[src/rtl/debounce_multi.sv]
// debounce_multi: N-channel button debouncer with commit-first or restart glitch policy and press/release/long pulses
module debounce_multi #(
  parameter int CHANNELS       = 4,
  parameter int DEBOUNCE_TICKS = 4096,
  parameter int LONG_TICKS     = 0,
  parameter int RESTART        = 0,
  parameter int ACTIVE_LOW     = 0
) (
  input  logic                clk_i,
  input  logic                rst_i,
  input  logic                tp_i,
  input  logic [CHANNELS-1:0] btn_i,
  output logic [CHANNELS-1:0] btn_o,
  output logic [CHANNELS-1:0] press_o,
  output logic [CHANNELS-1:0] release_o,
  output logic [CHANNELS-1:0] long_o
);
  localparam int CW = $clog2(DEBOUNCE_TICKS);
  localparam logic [CW-1:0] CNT_MAX = CW'(DEBOUNCE_TICKS - 1);
  typedef enum logic [1:0] {WAIT_LOW, CNT_HIGH, WAIT_HIGH, CNT_LOW} state_t;
  logic [CHANNELS-1:0] raw, s1_q, s2_q;
  assign raw = btn_i ^ {CHANNELS{ACTIVE_LOW != 0}};
  always_ff @(posedge clk_i or posedge rst_i) begin
    if (rst_i) begin
      s1_q <= '0;
      s2_q <= '0;
    end else begin
      s1_q <= raw;
      s2_q <= s1_q;
    end
  end
  for (genvar c = 0; c < CHANNELS; c++) begin : g_ch
    state_t state_q, state_d;
    logic [CW-1:0] cnt_q, cnt_d;
    logic btn_q, btn_d, press_q, rel_q, last;
    always_comb begin
      last = tp_i && cnt_q == CNT_MAX;
      state_d = state_q;
      cnt_d = cnt_q;
      unique case (state_q)
        WAIT_LOW: if (s2_q[c]) begin
          state_d = CNT_HIGH;
          cnt_d = '0;
        end
        WAIT_HIGH: if (!s2_q[c]) begin
          state_d = CNT_LOW;
          cnt_d = '0;
        end
        CNT_HIGH: if (RESTART != 0 && !s2_q[c]) begin
          state_d = WAIT_LOW;
          cnt_d = '0;
        end else if (last) begin
          state_d = WAIT_HIGH;
          cnt_d = '0;
        end else if (tp_i) cnt_d = cnt_q + 1'b1;
        CNT_LOW: if (RESTART != 0 && s2_q[c]) begin
          state_d = WAIT_HIGH;
          cnt_d = '0;
        end else if (last) begin
          state_d = WAIT_LOW;
          cnt_d = '0;
        end else if (tp_i) cnt_d = cnt_q + 1'b1;
      endcase
      // commit-first reports the level as soon as counting starts; restart only once the window completes
      btn_d = RESTART != 0 ? (state_d == WAIT_HIGH || state_d == CNT_LOW)
                           : (state_d == CNT_HIGH || state_d == WAIT_HIGH);
    end
    always_ff @(posedge clk_i or posedge rst_i) begin
      if (rst_i) begin
        state_q <= WAIT_LOW;
        cnt_q <= '0;
        btn_q <= 1'b0;
        press_q <= 1'b0;
        rel_q <= 1'b0;
      end else begin
        state_q <= state_d;
        cnt_q <= cnt_d;
        btn_q <= btn_d;
        press_q <= btn_d & ~btn_q;
        rel_q <= ~btn_d & btn_q;
      end
    end
    assign btn_o[c] = btn_q;
    assign press_o[c] = press_q;
    assign release_o[c] = rel_q;
    if (LONG_TICKS > 0) begin : g_long
      localparam int HW = $clog2(LONG_TICKS + 1);
      localparam logic [HW-1:0] HOLD_MAX = HW'(LONG_TICKS);
      logic [HW-1:0] hold_q, hold_d;
      logic long_q, long_d;
      always_comb begin
        hold_d = !btn_q ? '0 : (tp_i && hold_q != HOLD_MAX) ? hold_q + 1'b1 : hold_q;
        long_d = hold_d == HOLD_MAX && hold_q != HOLD_MAX;
      end
      always_ff @(posedge clk_i or posedge rst_i) begin
        if (rst_i) begin
          hold_q <= '0;
          long_q <= 1'b0;
        end else begin
          hold_q <= hold_d;
          long_q <= long_d;
        end
      end
      assign long_o[c] = long_q;
    end else begin : g_nolong
      assign long_o[c] = 1'b0;
    end
  end
endmodule
[config.mk]
export PLATFORM = asap7
export DESIGN_NAME = debounce_multi
export DESIGN_NICKNAME = d
export VERILOG_FILES = /design/src/rtl/debounce_multi.sv
export SDC_FILE = /design/constraint.sdc
export NUM_CORES = 1
export LEC_CHECK = 0
export BUFFER_PORTS_ARGS = -buffer_cell BUFx2_ASAP7_75t_R
export CAP_MARGIN = 20
export CELL_PAD_IN_SITES_DETAIL_PLACEMENT = 1
export CELL_PAD_IN_SITES_GLOBAL_PLACEMENT = 2
export CORE_MARGIN = 1
export CORE_UTILIZATION = 46
export CORNER = BC
export DETAILED_ROUTE_END_ITERATION = 16
export PLACE_DENSITY = 0.93
export REMOVE_ABC_BUFFERS = 1
export SLEW_MARGIN = 40
export SYNTH_ARGS = -nofsm -noshare
export SYNTH_HDL_FRONTEND = slang
export SYNTH_SLANG_ARGS = --single-unit
[constraint.sdc]
# times in ps, capacitances in fF
create_clock -name clk_i -period 400 [get_ports clk_i]
set_input_delay 20 -clock clk_i [delete_from_list [all_inputs] [get_ports clk_i]]
set_output_delay 20 -clock clk_i [all_outputs]
set_load 2 [all_outputs]
==> results of run 1 <==
[cell families (layout without fill, tap and decap cells)]
| logic type | after synthesis | count (layout) | share of synthesized area |
|---|---|---|---|
| other | 2 | 80 | 0.00158 |
| and+or+nand+nor | 132 | 132 | 0.222 |
| DFF | 76 | 76 | 0.519 |
| buffers and inverters | 82 | 107 | 0.0788 |
| AOI/OAI and AO/OA | 73 | 73 | 0.141 |
| xor gates and xnor gates | 13 | 13 | 0.0376 |
[routing by layer]
layer  global-route usage  vias up
M1                      -     1370
M2                  0.156     2053
M5                 0.0245        0
M6                      0        0
M7                      0        -
M3                  0.140      121
M4                 0.0201       23
[what timing repair did]
item / 4_1_cts / 5_1_grt
gates resized for setup: 0 / 0
hold buffers: 12 / 2
endpoints found under the hold margin: 4 / 14
[area by class of cell]
cell class / count / share of cell area
Timing Repair Buffer: 34 / 0.0463
Clock buffer: 12 / 0.0243
Tie cell: 80 / 0.0544
Multi-Input combinational cell: 218 / 0.346
Tap cell: 80 / 0.0363
Inverter: 57 / 0.0395
Clock inverter: 4 / 0.00544
Sequential cell: 76 / 0.448
[path summary, 6_finish.rpt]
path	start	end	slack (ps)	cells past startpoint
max reg2reg	g_ch[0].cnt_q[1]	g_ch[0].state_q[1]	197	4
min in group clk_i	btn_i[0]	s1_q[0]	5	4
max	g_ch[0].cnt_q[1]	g_ch[0].state_q[1]	197	4
min reg2reg	s1_q[2]	s2_q[2]	30	1
min	rst_i	g_ch[1].press_q	4	4
max in group asynchronous	rst_i	s2_q[3]	349	5
[cell usage in the layout, fill, tap and decap left out, types with 2 or more instances in the layout]
master,instances
OR2x2,12
AOI21x1,7
AND2x2,11
AO21x1,22
OR4x1,13
AND3x1,32
DFFASRHQNx1,76
OR4x2,3
OAI22x1,2
TIEHIx1,76
AO21x2,2
OR3x1,16
BUFx12,2
BUFx4,9
INVx3,3
OR5x1,10
BUFx2,32
OA21x2,9
TIELOx1,4
NAND2x1,18
NOR2x1,13
OA211x2,11
BUFx16f,2
INVx1,55
XOR2x2,12
INVx5,2
OAI21x1,19
[worst register-to-register path, stage by stage, from the launching register on]
cell and delay [ps]:
DFFASRHQNx1 57, OR5x1 46, OR5x1 40, OR2x2 22, XOR2x2 25
[power groups by stage]
| stage | clock network [mW] | logic [mW] | registers, mW |
|---|---|---|---|
| after floorplan | 0 | 0.104 | 0.291 |
| after global placement | 0 | 0.114 | 0.294 |
| after detailed placement | 0 | 0.116 | 0.295 |
| after CTS | 0.214 | 0.119 | 0.289 |
| after global routing | 0.224 | 0.129 | 0.292 |
| final | 0.212 | 0.122 | 0.289 |
[sequential cells by signal, indices dropped and copies added, names as in the netlist]
signal and cells:
g_ch.btn_q 4, g_ch.cnt_q 48, g_ch.press_q 4, g_ch.rel_q 4, g_ch.state_q 8, s1_q 4, s2_q 4
[metrics by stage]
step                cells  hold slack [ps]  instance area, um^2  worst slack [ps]   util
floorplan             431             10.0                 57.0               208      -
global placement      529             21.0                 60.7               204  0.515
detailed placement    529             21.1                 60.7               201  0.515
CTS                   557             3.28                 63.5               197  0.539
global route          561             2.27                 64.3               193  0.546
finish                561             4.42                 64.3               197  0.546
==> impl_metrics.py, run 1 <==
metrics = {
    "hold_path": {
        "hp-class": "input pin to async pin",
    },
    "yosys": {
        "synth_seq_area_share": 0.519,
        "ys_ff_latch": 76,
        "synthTopCellsByCount": "DFFASRHQNx1 (76), INVx1 (56), AND3x1 (32)",
        "async_flop_share": 1.00,
        "yosysWarningCount": 1,
        "synth.most_common_cell": "DFFASRHQNx1",
        "ys_types": 30,
        "synth.avg_cell_area_um2": 0.147,
        "synthTopCellsByArea": "DFFASRHQNx1 (52%), AND3x1 (5.0%), INVx1 (4.4%), OAI21x1 (4.0%), AO21x1 (3.5%)",
        "synth_top_area_cell": "DFFASRHQNx1",
        "yosysTopAreaCellShare": 0.519,
        "syn_inst": 378,
        "synth-main-ff-cell": "DFFASRHQNx1",
        "netlist_area_um2": 55.5,
    },
    "cts": {
        "insertion_delay_ps": 48,
        "post-cts-setup-buffer-count": 0,
        "htreeDepth": 3,
        "clkTransAtPathRegs_ps": 18,
        "cts_tree": "built",
        "root_buffer": "BUFx4",
        "clockBufferDepth": 2,
        "cts_num_sinks": 76,
        "numCtsBuffers": 9,
    },
    "grt": {
        "grt_pass1_vias": 3400,
        "grt_usage": 0.0691,
        "grt_pass1_wl_um": 1510,
        "grt_max_degree": 77,
        "grt-ovfl-total": 0,
    },
    "die": {
        "num_rows": 40,
        "io_pins": 23,
        "die_h_um": 13.0,
        "start_util": 0.471,
        "dieArea_um2": 169,
        "core_um2": 118,
        "die_width_um": 13.0,
    },
    "layout": {
        "regArea_um2": 28.8,
        "fillers": 799,
        "multi_input_area_um2": 22.2,
        "layout.nets": 483,
        "drive_gt1_frac": 0.239,
        "syn_to_final_growth_pct": 15.8,
        "n_antenna_cell": 0,
    },
    "placed_design": {
        "place_hpwl_um": 611,
        "io_buffer_count": 18,
        "place_congestion": 0.489,
    },
    "critical_path": {
        "crit_fanout": 7,
        "cp-end-kind": "register",
        "crit_path_top_delay_cell": "DFFASRHQNx1",
        "crit_required_ps": 434,
        "cp_data_arrival_time_ps": 237,
        "path_class": "register to register",
        "critical_path.top_delay_family": "simple AND/OR/NAND/NOR gates",
        "critPathBufInv": 0,
        "crit_chain": "OR5x1 > OR5x1 > OR2x2 > XOR2x2",
        "cpPeakStageDelay_ps": 57,
        "cp_common_cell": "OR5x1",
        "startpoint_type": "register",
    },
    "sta": {
        "layout_min_cycle_time_ps": 203,
        "slew_headroom": 0.769,
        "slew_viol_final": 0,
        "worst_pin_slew_ps": 73.9,
        "max_freq_ghz": 4.92,
        "finalCritPeriodShare": 0.508,
        "setup_viol": 0,
        "rsz0062_at_grt": "no",
        "finClkSkew_ps": 3.76,
        "hold_viol": 0,
        "fin_tns_setup_ps": 0,
    },
    "flow_run": {
        "maxCapViolCount": 0,
    },
    "routing": {
        "postRouteAntennaNets": 0,
        "routed.top_layer": "M5",
        "drt_iter0_drc": 89,
        "drc": 0,
        "vias": 3567,
        "routed_wl_um": 905,
        "dr.pass1.iters": 4,
        "wl_m4_um": 53,
        "m3WireLength_um": 467,
        "wl_per_cell_um": 1.61,
        "wl_m2_um": 359,
        "vias_per_cell": 6.36,
    },
    "pwr": {
        "power_leakage_nw": 29.7,
        "p_clk_frac": 0.340,
        "vdd_ir_drop_max_mv": 4.14,
        "p_seq_frac": 0.464,
        "switching_share": 0.331,
        "intPower_mw": 0.417,
        "p_per_area_nw_per_um2": 9700,
        "comb_power_share": 0.196,
        "fin_total_pwr_mw": 0.623,
        "switching_power_mw": 0.206,
    },
    "outcome": {
        "status": "finished, final reports clean",
    },
}
(Power assumes the default switching activity.)
==> run 2, diff against run 1 <==
CORE_UTILIZATION = 42   (was 46)
PLACE_DENSITY = 0.87   (was 0.93)
clock period = 190 ps   (was 400 ps; I/O delays follow)
==> impl_metrics.py, run 2 (synthesis gave the netlist of run 1 again) <==
metrics = {
    "outcome": {
        "status": "finished, final reports clean",
    },
    "layout": {
        "syn_to_final_growth_pct": 20.7,
        "largest_reg_flops": 48,
        "fillers": 913,
        "reg_top3": "g_ch.cnt_q x48, g_ch.state_q x8",
        "layout_common_cells": "DFFASRHQNx1 (76), TIEHIx1 (76), INVx1 (55)",
        "regArea_um2": 28.8,
        "layout.nets": 519,
        "n_antenna_cell": 0,
        "stdcell_count": 600,
        "top_register": "g_ch.cnt_q",
        "drive_gt1_frac": 0.291,
        "multi_input_area_um2": 22.2,
        "postLayoutCoreUtil": 0.516,
    },
    "pwr": {
        "p_per_area_nw_per_um2": 20100,
        "vdd_ir_drop_max_mv": 5.96,
        "p_clk_frac": 0.314,
        "switching_power_mw": 0.446,
        "fin_total_pwr_mw": 1.34,
        "comb_power_share": 0.258,
        "switching_share": 0.332,
        "intPower_mw": 0.898,
        "power_leakage_nw": 33.1,
        "p_seq_frac": 0.428,
    },
    "sta": {
        "rsz0062_at_grt": "no",
        "layout_setup_ws_ps": 3.45,
        "finalCritPeriodShare": 0.982,
        "layout_min_cycle_time_ps": 187,
        "max_freq_ghz": 5.36,
        "worst_pin_slew_ps": 98.0,
        "hold_viol": 0,
        "fin_tns_setup_ps": 0,
        "setup_viol": 0,
        "finClkSkew_ps": 3.93,
        "slew_headroom": 0.694,
        "slew_viol_final": 0,
    },
    "routing": {
        "vias": 3710,
        "vias_per_cell": 6.18,
        "wl_per_cell_um": 1.58,
        "routed_wl_um": 948,
        "dr.pass1.iters": 3,
        "drc": 0,
        "postRouteAntennaNets": 0,
        "drt_iter0_drc": 102,
    },
    "critical_path": {
        "crit_fanout": 5,
        "crit_required_ps": 224,
        "cp-end-kind": "register",
        "cp_data_arrival_time_ps": 220,
        "path_class": "register to register",
        "startpoint_type": "register",
    },
    "grt": {
        "grt_pass1_wl_um": 1630,
        "grt-ovfl-total": 0,
        "grt_pass1_vias": 3673,
        "grt_max_degree": 30,
        "grt_usage": 0.0686,
    },
    "cts": {
        "insertion_delay_ps": 48,
        "root_buffer": "BUFx4",
        "htreeDepth": 3,
        "numCtsBuffers": 9,
        "cts_tree": "built",
        "clkTransAtPathRegs_ps": 18,
        "cts_num_sinks": 76,
        "clockBufferDepth": 2,
    },
    "die": {
        "io_pins": 23,
        "dieArea_um2": 182,
        "core_um2": 130,
        "start_util": 0.427,
        "num_rows": 42,
        "die_width_um": 13.5,
        "die_h_um": 13.5,
    },
    "placed_design": {
        "place_hpwl_um": 681,
        "place_congestion": 0.514,
        "placed_cells": 566,
        "io_buffer_count": 18,
        "place_ws_ps": 6.98,
    },
    "hold_path": {
        "hp-class": "input pin to async pin",
    },
    "flow_run": {
        "maxCapViolCount": 0,
    },
}
run 2: cell count changes in the layout (fill, tap and decap cells not counted), sizes merged:
cell  change
BUF      +35
run 2: worst paths after layout:
check | end | from | cells after the start | slack (ps)
worst max-delay path | g_ch[0].state_q[1] | g_ch[0].cnt_q[1] | 4 | 3
worst min-delay path | g_ch[1].cnt_q[6] | rst_i | 4 | 6
worst max register to register | g_ch[0].state_q[1] | g_ch[0].cnt_q[1] | 4 | 3
worst min register to register | s2_q[1] | s1_q[1] | 1 | 31
max in group asynchronous | g_ch[3].cnt_q[8] | rst_i | 5 | 123
min in group clk_i | s1_q[3] | btn_i[3] | 5 | 6
run 2: metal layers:
layer,track usage,routed length (um),vias to the layer above,part of all wire
M4,0.0199,62,21,0.065
M7,0,0,-,0
M2,0.151,368,2120,0.39
M6,0,0,0,0
M1,-,-,1441,-
M3,0.147,500,128,0.53
M5,0.0169,17,0,0.018
run 2: stage by stage:
step	instance area (um^2)	hold slack, ps
after floorplan	57.0	-0.472
after global placement	63.8	10.5
after detailed placement	63.8	10.6
after CTS	66.9	4.82
after global routing	67.0	4.83
final	67.0	5.58
run 2: area by class of cell:
cell class	instances	area share
Clock buffer	11	0.0207
Clock inverter	4	0.00544
Inverter	57	0.0377
Multi-Input combinational cell	218	0.332
Sequential cell	76	0.430
Tap cell	84	0.0366
Tie cell	80	0.0523
Timing Repair Buffer	70	0.0854
run 2: power by group through the flow:
| stage | clock, mW | combinational, mW | sequential (mW) |
|---|---|---|---|
| after CTS | 0.430 | 0.346 | 0.575 |
| after global routing | 0.445 | 0.363 | 0.580 |
| after global placement | 0 | 0.332 | 0.585 |
| after floorplan | 0 | 0.220 | 0.612 |
| after detailed placement | 0 | 0.337 | 0.588 |
| final | 0.422 | 0.347 | 0.575 |
run 2: timing repair:
| action | CTS | global route |
|---|---|---|
| gates resized for setup | 0 | 0 |
| setup buffers | 0 | 1 |
| hold endpoints to repair | 30 | 0 |
| endpoints found under the setup margin | 0 | 1 |
| hold buffers | 18 | 0 |
run 2: worst max-delay path: stages (launching register included):
cell and delay [ps]:
DFFASRHQNx1 44, OR5x1 44, OR5x1 39, OR2x2 22, XOR2x2 24
==> run 3, diff against run 2 <==
CORE_ASPECT_RATIO = 0.9   (was default)
==> impl_metrics.py, run 3 (synthesis gave the netlist of run 1 again) <==
metrics = {
    "critical_path": {
        "reg2reg_depth": 4,
        "crit_required_ps": 226,
        "r2r_end": "g_ch[0].state_q[1]",
        "worst-r2r-setup-slack_ps": 5,
        "reg2reg_from": "g_ch[0].cnt_q[2]",
        "cp-end-kind": "register",
        "crit_fanout": 5,
        "path_class": "register to register",
        "cp_data_arrival_time_ps": 221,
        "startpoint_type": "register",
    },
    "cts": {
        "root_buffer": "BUFx4",
        "numCtsBuffers": 9,
        "cts_tree": "built",
        "htreeDepth": 3,
        "post-cts-setup-buffer-count": 0,
        "cts_num_sinks": 76,
        "clkTransAtPathRegs_ps": 18,
        "clockBufferDepth": 2,
        "insertion_delay_ps": 48,
    },
    "die": {
        "num_rows": 40,
        "die_h_um": 12.9,
        "start_util": 0.427,
        "dieArea_um2": 182,
        "io_pins": 23,
        "core_um2": 130,
        "die_width_um": 14.1,
    },
    "sta": {
        "slew_headroom": 0.682,
        "max_freq_ghz": 5.41,
        "slew_viol_final": 0,
        "finalCritPeriodShare": 0.973,
        "layout_min_cycle_time_ps": 185,
        "layout_setup_ws_ps": 5.13,
        "setup_viol": 0,
        "hold_viol": 0,
        "worst_pin_slew_ps": 102,
        "finClkSkew_ps": 3.07,
        "rsz0062_at_grt": "no",
    },
    "routing": {
        "vias": 3725,
        "wl_m4_um": 66,
        "vias_per_cell": 6.20,
        "m3WireLength_um": 496,
        "drt_iter0_drc": 68,
        "dr.pass1.iters": 2,
        "wl_per_cell_um": 1.62,
        "routed.top_layer": "M5",
        "wl_m2_um": 386,
        "drc": 0,
        "routed_wl_um": 975,
        "postRouteAntennaNets": 0,
    },
    "hold_path": {
        "hp-class": "input pin to async pin",
    },
    "layout": {
        "drive_gt1_frac": 0.299,
        "postLayoutCoreUtil": 0.518,
        "reg_top3": "g_ch.cnt_q x48, g_ch.state_q x8",
        "top_register": "g_ch.cnt_q",
        "layout.nets": 523,
        "largest_reg_flops": 48,
        "layout_common_cells": "DFFASRHQNx1 (76), TIEHIx1 (76), INVx1 (55)",
        "syn_to_final_growth_pct": 21.5,
        "n_antenna_cell": 0,
    },
    "pwr": {
        "p_per_area_nw_per_um2": 20700,
        "fin_total_pwr_mw": 1.40,
        "vdd_ir_drop_max_mv": 5.02,
        "power_leakage_nw": 33.7,
    },
    "grt": {
        "grt_pass1_wl_um": 1660,
        "grt_max_degree": 31,
        "grt-ovfl-total": 0,
        "grt_usage": 0.0714,
        "grt_pass1_vias": 3648,
    },
    "placed_design": {
        "place_hpwl_um": 705,
        "place_congestion": 0.513,
        "io_buffer_count": 18,
        "place_ws_ps": 5.91,
    },
    "outcome": {
        "status": "finished, final reports clean",
    },
    "flow_run": {
        "maxCapViolCount": 0,
    },
}
[run 3: cell count changes in the layout (fill, tap and decap cells not counted)]
cell / before / now
BUFx2: 36 / 37
OR5x1: 10 / 9
INVx5: 2 / 0
BUFx3: 32 / 36
OR5x2: 0 / 1
BUFx8: 0 / 2
[run 3: worst max-delay path: stages (launching register included)]
cell and delay (ps):
DFFASRHQNx1 44, OR5x1 43, OR5x1 39, OR2x2 22, XOR2x2 24
[run 3: layer usage]
layer,track usage,vias to the layer above
M4,0.0209,22
M2,0.155,2120
M6,0,0
M3,0.147,133
M5,0.0273,0
M7,0,-
M1,-,1450
[run 3: area by class of cell]
cell class	count	area, um^2
Fill cell	883	62.6
Sequential cell	76	28.8
Multi-Input combinational cell	218	22.2
Timing Repair Buffer	74	6.07
Tie cell	80	3.50
Inverter	57	2.52
Tap cell	80	2.33
Clock buffer	14	1.81
Clock inverter	2	0.160
[run 3: worst max path at each step]
stage | startpoint | to | slack [ps] | depth (start not counted)
detailed placement | g_ch[2].cnt_q[5] | g_ch[2].cnt_q[7] | 6 | 4
floorplan | g_ch[0].cnt_q[1] | g_ch[0].state_q[1] | -2 | 4
CTS | g_ch[2].cnt_q[5] | g_ch[2].cnt_q[7] | 1 | 4
finish | g_ch[0].cnt_q[2] | g_ch[0].state_q[1] | 5 | 4
global placement | g_ch[2].cnt_q[5] | g_ch[2].cnt_q[7] | 8 | 4
global route | g_ch[0].cnt_q[2] | g_ch[0].state_q[1] | 0.5 | 4
[run 3: what timing repair did]
action / in CTS / in global routing
gates resized for setup: 0 / 1
hold buffers: 18 / 0
setup endpoints to repair: 0 / 1
endpoints found under the hold margin: 32 / 0
[run 3: per-stage QoR]
step                instances  cell area (um^2)  hold WS [ps]  TNS [ps]
floorplan                 431              57.0        -0.472     -2.48
global placement          567              64.1          10.6         0
detailed placement        567              64.1          10.6         0
CTS                       601              67.4          4.84         0
global route              601              67.4          5.05         0
finish                    601              67.4          4.94         0
[run 3: where the power goes]
group | total, mW | internal (mW) | switching, mW
logic | 0.374 | 0.194 | 0.179
clock network | 0.455 | 0.243 | 0.212
registers | 0.569 | 0.523 | 0.0469
